==> src/rtl/dmem_ctrl_if.sv <==
// Memory-side bus between dmem_ctrl and the data memory.
// The master (dmem_ctrl) issues a registered request with latched address/data;
// the slave (memory) answers with a one-cycle ack and, for reads, the data.
interface dmem_ctrl_if #(
   parameter int N = 16
);
   logic         bus_req;
   logic         bus_we;
   logic [N-1:0] bus_addr;
   logic [N-1:0] bus_wdata;
   logic [N-1:0] bus_rdata;
   logic         bus_ack;

   modport master (
      output bus_req, bus_we, bus_addr, bus_wdata,
      input  bus_rdata, bus_ack
   );

   modport slave (
      input  bus_req, bus_we, bus_addr, bus_wdata,
      output bus_rdata, bus_ack
   );
endinterface

==> src/rtl/dmem_ctrl.sv <==
// Data-memory controller: turns a datapath load/store request into one bus
// transfer and stalls the datapath until the transfer completes.
// Optional feature: define DMEM_CTRL_TIMEOUT_EN to abort a transfer after
// TIMEOUT BUSY cycles without bus_ack and raise a sticky err flag.
module dmem_ctrl #(
   parameter int N       = 16,
   parameter int TIMEOUT = 15
) (
   input  logic         clk,
   input  logic         reset,     // synchronous, active-low
   input  logic         memread,
   input  logic         memwrite,
   input  logic [N-1:0] addr,
   input  logic [N-1:0] wdata,
   output logic [N-1:0] rdata,
   output logic         stall,
   output logic         err,
   dmem_ctrl_if.master  bus
);

   typedef enum logic [1:0] {
      IDLE = 2'd0,
      BUSY = 2'd1,
      DONE = 2'd2
   } state_t;

   state_t state;

`ifdef DMEM_CTRL_TIMEOUT_EN
   localparam int CNT_W = $clog2(TIMEOUT + 1);
   logic [CNT_W-1:0] cnt;
`else
   // Parameter kept for interface compatibility; no counter exists here.
   localparam int unused_timeout = TIMEOUT;
   assign err = 1'b0;
`endif

   // The datapath must hold while a request is being accepted or in flight;
   // DONE releases it for exactly one cycle.
   assign stall = (state == BUSY) || ((state == IDLE) && (memread || memwrite));

   // Controller FSM with registered bus outputs and read-data capture.
   always_ff @(posedge clk) begin
      // NOTE: reset is sampled on the clock edge, so it lives inside the
      // clocked branch rather than in the sensitivity list.
      if (!reset) begin
         state         <= IDLE;
         bus.bus_req   <= 1'b0;
         bus.bus_we    <= 1'b0;
         bus.bus_addr  <= '0;
         bus.bus_wdata <= '0;
         rdata         <= '0;
`ifdef DMEM_CTRL_TIMEOUT_EN
         err           <= 1'b0;
         cnt           <= '0;
`endif
      end else begin
         // NOTE: non-blocking assignments so every register sees the
         // pre-edge values of the others, independent of statement order.
         case (state)
            IDLE: begin
               if (memread || memwrite) begin
                  // A simultaneous read+write becomes a write.
                  bus.bus_addr  <= addr;
                  bus.bus_wdata <= wdata;
                  bus.bus_we    <= memwrite;
                  bus.bus_req   <= 1'b1;
`ifdef DMEM_CTRL_TIMEOUT_EN
                  cnt           <= '0;
`endif
                  state         <= BUSY;
               end
            end

            BUSY: begin
               if (bus.bus_ack) begin
                  bus.bus_req <= 1'b0;
                  if (!bus.bus_we) begin
                     rdata <= bus.bus_rdata;
                  end
                  state <= DONE;
               end
`ifdef DMEM_CTRL_TIMEOUT_EN
               else if (cnt == CNT_W'(TIMEOUT - 1)) begin
                  // TIMEOUT BUSY cycles without ack: abandon, keep rdata.
                  bus.bus_req <= 1'b0;
                  err         <= 1'b1;
                  state       <= DONE;
               end else begin
                  cnt <= cnt + 1'b1;
               end
`endif
            end

            // Always return to IDLE; a request still asserted here belongs to
            // the instruction that just completed and must not re-trigger.
            DONE: state <= IDLE;

            // NOTE: the unused 2'b11 encoding recovers to IDLE.
            default: begin
               state       <= IDLE;
               bus.bus_req <= 1'b0;
            end
         endcase
      end
   end

endmodule

==> src/flat_wrapper.sv <==
// flat-port wrapper written by rule: the top's interface ports become plain ports
module dmem_ctrl_flat 
#(
   parameter int N       = 16,
   parameter int TIMEOUT = 15
)
  (clk, reset, memread, memwrite, addr, wdata, rdata, stall, err, bus_bus_req, bus_bus_we, bus_bus_addr, bus_bus_wdata, bus_bus_rdata, bus_bus_ack);
  dmem_ctrl_if #(.N(N)) bus_i ();
  input  logic clk;
  input  logic reset;
  input  logic memread;
  input  logic memwrite;
  input  logic [N-1:0] addr;
  input  logic [N-1:0] wdata;
  output logic [N-1:0] rdata;
  output logic stall;
  output logic err;
  output wire logic [$bits(bus_i.bus_req)-1:0] bus_bus_req;
  output wire logic [$bits(bus_i.bus_we)-1:0] bus_bus_we;
  output wire logic [$bits(bus_i.bus_addr)-1:0] bus_bus_addr;
  output wire logic [$bits(bus_i.bus_wdata)-1:0] bus_bus_wdata;
  input wire logic [$bits(bus_i.bus_rdata)-1:0] bus_bus_rdata;
  input wire logic [$bits(bus_i.bus_ack)-1:0] bus_bus_ack;
  assign bus_bus_req = bus_i.bus_req;
  assign bus_bus_we = bus_i.bus_we;
  assign bus_bus_addr = bus_i.bus_addr;
  assign bus_bus_wdata = bus_i.bus_wdata;
  assign bus_i.bus_rdata = bus_bus_rdata;
  assign bus_i.bus_ack = bus_bus_ack;
  dmem_ctrl #(.N(N), .TIMEOUT(TIMEOUT)) u_core (.clk(clk), .reset(reset), .memread(memread), .memwrite(memwrite), .addr(addr), .wdata(wdata), .rdata(rdata), .stall(stall), .err(err), .bus(bus_i));
endmodule
==> config.mk <==
export PLATFORM = asap7
export DESIGN_NAME = dmem_ctrl_flat
export DESIGN_NICKNAME = d
export VERILOG_FILES = /design/src/rtl/dmem_ctrl_if.sv /design/src/rtl/dmem_ctrl.sv /design/src/flat_wrapper.sv
export SDC_FILE = /design/constraint.sdc
export NUM_CORES = 1
export LEC_CHECK = 0
export ABC_CLOCK_PERIOD_IN_PS = 240
export BUFFER_PORTS_ARGS = -buffer_cell BUFx2_ASAP7_75t_R
export CORE_MARGIN = 0.75
export CORE_UTILIZATION = 49
export CORNER = TC
export CTS_BUF_LIST = BUFx4_ASAP7_75t_R BUFx8_ASAP7_75t_R BUFx16f_ASAP7_75t_R
export DETAILED_ROUTE_END_ITERATION = 7
export GPL_ROUTABILITY_DRIVEN = 0
export PLACE_DENSITY = 0.83
export SYNTH_ARGS = -nofsm -noshare
export SYNTH_HDL_FRONTEND = slang
export SYNTH_SLANG_ARGS = --single-unit
==> constraint.sdc <==
# times in ps, capacitances in fF
create_clock -name clk -period 240 [get_ports clk]
set_input_delay 24 -clock clk [delete_from_list [all_inputs] [get_ports clk]]
set_output_delay 24 -clock clk [all_outputs]
set_load 1 [all_outputs]
==> reports/results.ini, run 1 <==
[status]
status = finished, final reports clean

[die]
std_cell_rows = 29
design.die.area_um2 = 89.6
die_y_um = 9.47
core-area_um2 = 62.2
floorplan.initialDensity_pct = 50.0
floorplan.die.width_um = 9.47
io_pins = 105

[sta]
post-route-period-util_pct = 96.9
fin_worst_skew_ps = 4.40
final_max_slew_viol_count = 0
fin_crit_ps = 233
max_clock_freq_mhz = 4300
timing.slew.headroom_pct = 59.8
report.final.hold_viol_count = 0
tightestPinTransition_ps = 129
grt_setup_unrepaired = false
finalSetupViolCount = 0

[yosys]
synth.largest_area_cell = DFFHQNx1
ys_ff_latch = 52
synth_nets = 291
seq_area_frac_synth_pct = 48.8
netlist_area_um2 = 31.1
netlist_top_cells_area = DFFHQNx1 (49%), OA211x2 (18%), OR2x2 (8.7%), INVx1 (6.9%), OR5x1 (6.0%)
synth.distinct_cells = 19
synth_area_per_cell_um2 = 0.131
netlist.area_leader.share_pct = 48.8
yosys_warnings = 1
post_synth_inst_count = 238

[cts]
insertion_delay_ps = 57
htree_num_levels = 2
path_clk_slew_ps = 27
cts-root-to-sink-buffers = 2
tritoncts_sinks = 52
cts-buffers-inserted = 5
cts.repair.resized = 0
cell_at_the_root_of_the_clock_tree = BUFx4
clock_tree_from_tritoncts = done

[final_layout]
number_of_nets_in_the_finished_design = 423
final_util_pct = 68.4
antennaDiodeCount = 0
ratio_of_cells_with_drive_above_1_in_the_final_layout_pct = 64.6
finish.instance_area_um2 = 42.5
area_growth_pct = 36.7

[route]
initialDrtViolationCount = 44
detail_route.first_pass.iterations = 3
via_count = 2656
vias_per_cell = 6.21
route.detailed.drc = 0
route.final.wire_length_um = 675
dr_wl_cell_um = 1.58
route.antenna.remaining_nets = 0

[pwr]
total_power_density_per_cell_area_nw_per_um2 = 13500
irDropWorstVdd_mv = 3.98
p_leak_nw = 36.8

[global_route]
grtUsageTotal_pct = 9.41
grt_pass1_vias = 2601
grt_first_pass_wirelength_um = 1090
maximum_number_of_pins_on_one_net_before_global_route_repair = 47
total_grt_overflow = 0

[placement]
postPlaceCellArea_um2 = 39.2
place.detailed.hpwl_um = 459
io_buffer_count = 103

[setup_path]
cp_top_family = compound AO/OA/AOI/OAI gates
criticalPathCategory = reg -> reg
crit_fanout = 33
arrival_time_at_the_worst_endpoint_ps = 284
path_cells = BUFx3, OA211x2, BUFx6f, OR2x2, OA211x2
critical_path.slowest_cell = DFFHQNx1
critical_path_required_ps = 292
cp-start-kind = register
critical-path-max-stage-delay_ps = 60
cpMostUsedCell = OA211x2
number_of_buffers_and_inverters_on_the_critical_path = 2
cp-end-kind = register

[job]
cap_violations = 0

[hold_path]
hold_path.class = in -> reg

-- layout make-up --
type                    count  area, um2
fillers                   342       19.6
flip-flops and latches     52       15.2
multi-input cells         114       12.0
repair buffers            143       10.6
inverters                  53       2.38
well taps                  58       1.69
clock buffers               6      0.612
clock inverters             1     0.0583
tie cells                   1     0.0437
-- worst min-delay path, cell delays in order --
cell and delay, ps:
BUFx2 21, NAND2x1 10, AO32x1 19
-- final timing paths --
| path | startpoint | end | slack, ps | cells past startpoint |
|---|---|---|---|---|
| worst max-delay path | u_core.state[0] | u_core.bus.bus_addr[15] | 7 | 5 |
| worst min register to register | u_core.state[1] | u_core.state[0] | 68 | 1 |
| worst min-delay path | memread | u_core.bus.bus_we | 2 | 3 |
| worst max register to register | u_core.state[0] | u_core.bus.bus_addr[15] | 7 | 5 |
-- sequential cells by signal, indices dropped and copies added, names as in the netlist --
name,count
u_core.bus.bus_wdata,16
u_core.state,2
u_core.bus.bus_req,1
u_core.bus.bus_we,1
u_core.rdata,16
u_core.bus.bus_addr,16
-- layer usage --
layer,routed length [um],up-vias,global-route usage (%)
M1,-,1065,-
M2,242,1321,20.2
M3,320,199,18.7
M4,66,69,3.06
M5,46,2,3.97
M6,0,0,0
M7,0,-,0
-- where the power goes --
part	internal [mW]	total [mW]	switching [mW]
Clock	0.0465	0.121	0.0747
Sequential	0.289	0.296	0.00728
Combinational	0.0907	0.157	0.0662
-- cell families (layout without fill, tap and decap cells) --
kind of cell / after synthesis / in the layout / share of synthesized area (%)
AOI/OAI and AO/OA: 51 / 52 / 19.0
other: 1 / 1 / 0.141
buffers and inverters: 72 / 203 / 12.9
and+or+nand+nor: 62 / 62 / 19.2
DFF: 52 / 52 / 48.8
-- repair_timing --
action,4_1_cts,5_1_grt
setup buffers,1,0
hold buffers,34,0
endpoints found under the hold margin,35,0
setup endpoints to repair,32,0
-- through the flow --
stage / cells / hold WS [ps] / power (mW) / setup TNS, ps / setup WS, ps
floorplan: 238 / 27.6 / 0.408 / 0 / 27.1
global placement: 385 / 52.5 / 0.451 / 0 / 2.88
detailed placement: 385 / 52.8 / 0.452 / -25.0 / -2.14
CTS: 428 / 0.968 / 0.577 / 0 / 10.2
global route: 428 / 1.01 / 0.592 / 0 / 2.02
finish: 428 / 1.91 / 0.574 / 0 / 7.45
-- synthesized netlist by cell type (all sizes together) --
cell     n
INV     53
DFFHQN  52
OA211   48
OR2     31
BUF     19
OR5     16
AND2     5
AND4     4
AND3     2
NAND2    2
OR3      2
AO21     1
AO32     1
OAI21    1
TIELO    1
-- cell usage in the layout, fill, tap and decap left out, types with 2 or more instances in the layout --
| cell type | count |
|---|---|
| INVx2 | 5 |
| BUFx3 | 5 |
| OR2x2 | 31 |
| AND2x2 | 5 |
| AND4x1 | 3 |
| BUFx2 | 137 |
| OR5x1 | 16 |
| NAND2x1 | 2 |
| OR3x1 | 2 |
| OAI21x1 | 2 |
| AND3x1 | 2 |
| BUFx4 | 6 |
| INVx1 | 49 |
| DFFHQNx1 | 52 |
| OA211x2 | 48 |
Note: power is estimated with default switching activity, not from simulation.
==> run 2: changes to the inputs <==
--- a/config.mk
+++ b/config.mk
@@ -12,8 +12,8 @@
 export CORNER = TC
 export CTS_BUF_LIST = BUFx4_ASAP7_75t_R BUFx8_ASAP7_75t_R BUFx16f_ASAP7_75t_R
 export DETAILED_ROUTE_END_ITERATION = 7
-export GPL_ROUTABILITY_DRIVEN = 0
-export PLACE_DENSITY = 0.83
+export GPL_ROUTABILITY_DRIVEN = 1
+export PLACE_DENSITY = 0.79
 export SYNTH_ARGS = -nofsm -noshare
 export SYNTH_HDL_FRONTEND = slang
 export SYNTH_SLANG_ARGS = --single-unit
==> run 2 against run 1 <==
  * Worst hold slack gained 1.4 ps
  * Core utilization grew 0.59 points
  * Power grew 3.7%
  * Clock skew shrank 0.72 ps
  * Critical endpoint is now stall
  * Largest power group unchanged
==> reports/results.ini, run 2 (synthesized netlist as in run 1, its figures left out) <==
[status]
status = finished, final reports clean

[die]
core-area_um2 = 62.2  ; unchanged
die_y_um = 9.47  ; unchanged
floorplan.initialDensity_pct = 50.0  ; unchanged
std_cell_rows = 29  ; unchanged
floorplan.die.width_um = 9.47  ; unchanged
design.die.area_um2 = 89.6  ; unchanged
io_pins = 105  ; unchanged

[pwr]
power.internal_uw = 446  ; +4.9%
switchingPower_uw = 149  ; +0.43%
share_comb_of_total_power_pct = 26.5  ; -0.8 points
irDropWorstVdd_mv = 3.93  ; -1.3%
total_power_density_per_cell_area_nw_per_um2 = 13900  ; +2.8%
net_sw_share_pct = 25.0  ; -0.82 points
sequentialPowerShare_pct = 49.7  ; -1.8 points
clock_power_share_pct = 23.8  ; +2.7 points
p_leak_nw = 37.3  ; +1.5%

[final_layout]
seq_area_um2 = 15.2  ; unchanged
final_util_pct = 69.0  ; +0.59 points
area_growth_pct = 37.9
biggestRegsByFlops = u_core.bus.bus_addr: 16 flops, u_core.bus.bus_wdata: 16 flops, u_core.rdata: 16 flops
instances_no_fill = 430  ; +0.47%
multiInputGateArea_um2 = 12.0  ; unchanged
layout_commonest_cell = BUFx2
n_fill_cell = 361  ; +5.6%
number_of_nets_in_the_finished_design = 424  ; +0.24%
ratio_of_cells_with_drive_above_1_in_the_final_layout_pct = 64.8  ; +0.19 points
antennaDiodeCount = 0  ; unchanged
layout_common_cells = BUFx2 (137), DFFHQNx1 (52), INVx1 (49)

[setup_path]
arrival_time_at_the_worst_endpoint_ps = 208  ; -76 ps
number_of_buffers_and_inverters_on_the_critical_path = 2  ; unchanged
critical-path-max-stage-delay_ps = 64  ; +4 ps
critical_path_required_ps = 216  ; -76 ps
cp_top_family = flip-flops
crit_fanout = 3  ; -91%
cp-start-kind = register
path_cells = INVx2, OR3x1, AND2x2, BUFx3
critical_path.slowest_cell = DFFHQNx1
criticalPathCategory = reg -> out
cp-end-kind = primary output

[global_route]
grt_first_pass_wirelength_um = 1060  ; -2.8%
total_grt_overflow = 0  ; unchanged
maximum_number_of_pins_on_one_net_before_global_route_repair = 34  ; -28%
grt_pass1_vias = 2610  ; +0.35%
grtUsageTotal_pct = 9.13  ; -0.28 points

[cts]
cell_at_the_root_of_the_clock_tree = BUFx4
cts-buffers-inserted = 5  ; unchanged
htree_num_levels = 2  ; unchanged
cts-root-to-sink-buffers = 2  ; unchanged
insertion_delay_ps = 57  ; about the same
path_clk_slew_ps = 27  ; about the same
tritoncts_sinks = 52  ; unchanged
clock_tree_from_tritoncts = done

[route]
route.detailed.drc = 0  ; unchanged
detail_route.first_pass.iterations = 3  ; unchanged
vias_per_cell = 6.13  ; -1.1%
initialDrtViolationCount = 34  ; -23%
via_count = 2638  ; -0.68%
route.antenna.remaining_nets = 0  ; unchanged
dr_wl_cell_um = 1.55  ; -1.9%
route.final.wire_length_um = 665  ; -1.5%

[sta]
timing.slew.headroom_pct = 65.1  ; +5.2 points
post-route-period-util_pct = 96.9  ; about the same
finalSetupViolCount = 0  ; unchanged
tightestPinTransition_ps = 112  ; -16.8 ps
final_max_slew_viol_count = 0  ; unchanged
grt_setup_unrepaired = true
fin_crit_ps = 232  ; -0.0617 ps
holdWs_ps = 3.26  ; +1.35 ps
fin_worst_skew_ps = 3.69  ; -0.718 ps
max_clock_freq_mhz = 4300  ; about the same
report.final.hold_viol_count = 0  ; unchanged

[job]
cap_violations = 0  ; unchanged

[placement]
place_inst = 384  ; -0.26%
io_buffer_count = 103  ; unchanged
globalplace.congestion = 0.537
place.detailed.hpwl_um = 458  ; about the same

[hold_path]
hold_path.class = in -> reg

==> run 2: per-layer routing <==
| metal | vias up | GRT usage (%) | wire [um] |
|---|---|---|---|
| M7 | - | 0 | 0 |
| M5 | 0 | 4.94 | 48 |
| M3 | 165 | 18.4 | 318 |
| M6 | 0 | 0 | 0 |
| M1 | 1068 | - | - |
| M2 | 1335 | 18.7 | 244 |
| M4 | 70 | 2.59 | 54 |
==> run 2: final timing paths <==
kind,from,to,slack (ps),cells past startpoint
max,u_core.state[0],stall,8,4
min,bus_bus_ack,u_core.state[1],3,3
min reg2reg,u_core.rdata[1],u_core.rdata[1],76,2
max reg2reg,u_core.state[0],u_core.bus.bus_addr[3],11,5
==> run 2: area by class of cell <==
cell class / instances / share of cell area [%]
flip-flops and latches: 52 / 35.4
multi-input cells: 114 / 28.0
repair buffers: 144 / 25.0
inverters: 53 / 5.54
well taps: 58 / 3.94
clock buffers: 8 / 2.07
tie cells: 1 / 0.102
==> run 2: worst reg2reg max path, stage delays in order, from the launching register on <==
cell and delay, ps:
DFFHQNx1 63, BUFx3 26, OA211x2 38, BUFx6f 29
OR2x2 35, OA211x2 34
==> run 2: through the flow <==
step | TNS, ps | worst slack [ps] | area, um2 | power (mW)
after floorplan | 0 | 27.1 | 31.1 | 0.408
after global placement | 0 | 8.79 | 39.1 | 0.450
after detailed placement | 0 | 3.80 | 39.1 | 0.452
after CTS | 0 | 2.94 | 42.7 | 0.596
after global routing | -0.531 | -0.531 | 42.9 | 0.613
final | 0 | 7.51 | 42.9 | 0.595
==> run 2: timing repair <==
action / in CTS / in global routing
hold buffers: 35 / 0
setup buffers: 1 / 1
endpoints found under the hold margin: 35 / 0
gates resized for setup: 0 / 1
setup endpoints to repair: 9 / 32
cloned: 0 / 1
pin swaps: 0 / 2
==> run 2: power groups by stage <==
stage               clock [mW]  sequential (mW)  combinational [mW]
floorplan                    0            0.306               0.102
global placement             0            0.306               0.144
detailed placement           0            0.307               0.145
CTS                      0.144            0.296               0.156
global route             0.150            0.297               0.166
finish                   0.142            0.296               0.158
==> run 3: changes to the inputs <==
==> constraint.sdc (replaced) <==
# times in ps, capacitances in fF
create_clock -name clk -period 240 [get_ports clk]
set_input_delay 24 -clock clk [delete_from_list [all_inputs] [get_ports clk]]
set_output_delay 24 -clock clk [all_outputs]
set_load 2 [all_outputs]
==> run 3 against run 2 <==
  * Non-clock buffer count grew 1
  * Clock-buffer cell count shrank 2
  * Critical path type unchanged
  * Die area is the same
  * Highest routed layer unchanged
  * Global-route usage grew 0.36 points
  * Routed wire length grew 3.5%
  * Via count is essentially flat
  * Sequential share of layout area grew 0.17 points
  * Critical endpoint unchanged
  * Cell area shrank 0.48%
  * Final cell count is the same
==> reports/results.ini, run 3 (synthesized netlist as in run 1, its figures left out) <==
[hold_path]
hold_path.class = in -> reg

[cts]
path_clk_slew_ps = 27  ; about the same
cts.repair.resized = 0  ; unchanged
tritoncts_sinks = 52  ; unchanged
clock_tree_from_tritoncts = done
cts-buffers-inserted = 5  ; unchanged
htree_num_levels = 2  ; unchanged
cell_at_the_root_of_the_clock_tree = BUFx4
insertion_delay_ps = 57  ; about the same
cts-root-to-sink-buffers = 2  ; unchanged

[final_layout]
layout_commonest_cell = BUFx2
instances_no_fill = 430  ; unchanged
ratio_of_cells_with_drive_above_1_in_the_final_layout_pct = 64.8  ; unchanged
layout_common_cells = BUFx2 (138), DFFHQNx1 (52), INVx1 (49)
area_growth_pct = 37.2
antennaDiodeCount = 0  ; unchanged
number_of_nets_in_the_finished_design = 425  ; +0.24%
biggestRegsByFlops = u_core.bus.bus_addr: 16 flops, u_core.bus.bus_wdata: 16 flops, u_core.rdata: 16 flops
n_fill_cell = 330  ; -8.6%

[route]
route.final.wire_length_um = 688  ; +3.5%
initialDrtViolationCount = 68  ; +100%
route.detailed.drc = 0  ; unchanged
dr_wl_cell_um = 1.60  ; +3.5%
vias_per_cell = 6.13  ; about the same
via_count = 2637  ; -0.038%
detail_route.first_pass.iterations = 4  ; +1
route.antenna.remaining_nets = 0  ; unchanged

[global_route]
grtUsageTotal_pct = 9.49  ; +0.36 points
grt_pass1_vias = 2634  ; +0.92%
total_grt_overflow = 0  ; unchanged
maximum_number_of_pins_on_one_net_before_global_route_repair = 27  ; -21%
grt_first_pass_wirelength_um = 1090  ; +3.6%

[status]
status = finished, final reports clean

[sta]
max_clock_freq_mhz = 4290  ; -0.18%
finalSetupViolCount = 0  ; unchanged
report.final.hold_viol_count = 0  ; unchanged
grt_setup_unrepaired = false
final.setup.worst_slack_ps = 7.09  ; -0.417 ps
fin_crit_ps = 233  ; +0.417 ps
fin_worst_skew_ps = 3.32  ; -0.371 ps
post-route-period-util_pct = 97.0  ; +0.17 points
tns_ps = 0  ; unchanged
timing.slew.headroom_pct = 66.4  ; +1.3 points
holdWs_ps = 4.89  ; +1.62 ps
final_max_slew_viol_count = 0  ; unchanged
tightestPinTransition_ps = 108  ; -4.18 ps

[pwr]
post-layout-total-power_uw = 585  ; -1.7%
p_leak_nw = 36.9  ; -1.0%
total_power_density_per_cell_area_nw_per_um2 = 13700  ; -1.2%
irDropWorstVdd_mv = 3.65  ; -7.0%

[setup_path]
arrival_time_at_the_worst_endpoint_ps = 209  ; about the same
ff2ff_path_depth = 5  ; unchanged
crit_fanout = 4  ; +1
rr_endpoint = u_core.bus.bus_addr[14]
critPathLaunch = u_core.state[0]
criticalPathCategory = reg -> out
cp-start-kind = register
timing.reg2reg.setup_slack_ps = 12  ; about the same
cp-end-kind = primary output
rr_startpoint = u_core.state[0]
timing.critical_path.to = stall
critical_path_required_ps = 216  ; about the same

[placement]
globalplace.congestion = 0.543  ; +1.1%
io_buffer_count = 103  ; unchanged
place.detailed.hpwl_um = 473  ; +3.2%
place_inst = 386  ; +0.52%
detailedPlace.worstSlack_ps = -3.01  ; -6.81 ps

[die]
design.die.area_um2 = 89.6  ; unchanged
floorplan.initialDensity_pct = 50.0  ; unchanged
die_y_um = 9.47  ; unchanged
core-area_um2 = 62.2  ; unchanged
std_cell_rows = 29  ; unchanged
floorplan.die.width_um = 9.47  ; unchanged
io_pins = 105  ; unchanged

[job]
cap_violations = 0  ; unchanged

## run 3: changes by cell type in the layout (fill, tap and decap cells not counted), sizes merged
cell  previous run  this run
INV             53        54
BUF            152       151
## run 3: where the power goes
group | total, mW | internal, mW | leakage [nW] | switching (mW)
clock | 0.122 | 0.0466 | 0.767 | 0.0758
combinational | 0.167 | 0.0912 | 24.4 | 0.0757
sequential | 0.296 | 0.289 | 11.7 | 0.00736
total | 0.585 | 0.426 | 36.9 | 0.159
## run 3: layer usage
layer	vias to the layer above	wire length [um]	GRT usage (%)	part of all wire, %
M7	-	0	0	0
M6	0	0	0	0
M5	0	51	4.55	7.4
M4	67	59	3.43	8.6
M3	170	327	19.4	48
M2	1331	249	18.9	36
M1	1069	-	-	-
## run 3: layout make-up
type	instances	area [um2]	area share (%)
Clock inverter	1	0.0583	0.137
Multi-Input combinational cell	114	12.0	28.1
Inverter	53	2.38	5.57
Clock buffer	6	0.612	1.43
Timing Repair Buffer	145	10.7	25.1
Tie cell	1	0.0437	0.102
Tap cell	58	1.69	3.96
Sequential cell	52	15.2	35.5
## run 3: worst min-delay path by stage
stage / from / end / slack, ps / cells after the start
final: bus_bus_ack / u_core.state[1] / 5 / 3
after detailed placement: bus_bus_ack / u_core.state[1] / 52 / 2
after global placement: bus_bus_ack / u_core.state[1] / 52 / 2
after global routing: bus_bus_ack / u_core.state[1] / 5 / 3
after CTS: memread / u_core.bus.bus_we / 0.04 / 3
after floorplan: bus_bus_ack / u_core.state[1] / 28 / 1
## run 3: worst max-delay path: stages, from the launching register on
cell and delay [ps]:
DFFHQNx1 61, INVx2 16, OR3x1 32, AND2x2 21, BUFx2 21
## run 3: through the flow
stage / cell area [um2] / utilization [%]
floorplan: 31.1 / -
global placement: 39.2 / 63.1
detailed placement: 39.2 / 63.1
CTS: 42.6 / 68.5
global route: 42.7 / 68.7
finish: 42.7 / 68.7
## run 3: what timing repair did
action | CTS | global route
hold buffers | 34 | 1
hold endpoints to repair | 35 | 1
setup buffers | 1 | 0
setup endpoints to repair | 32 | 0
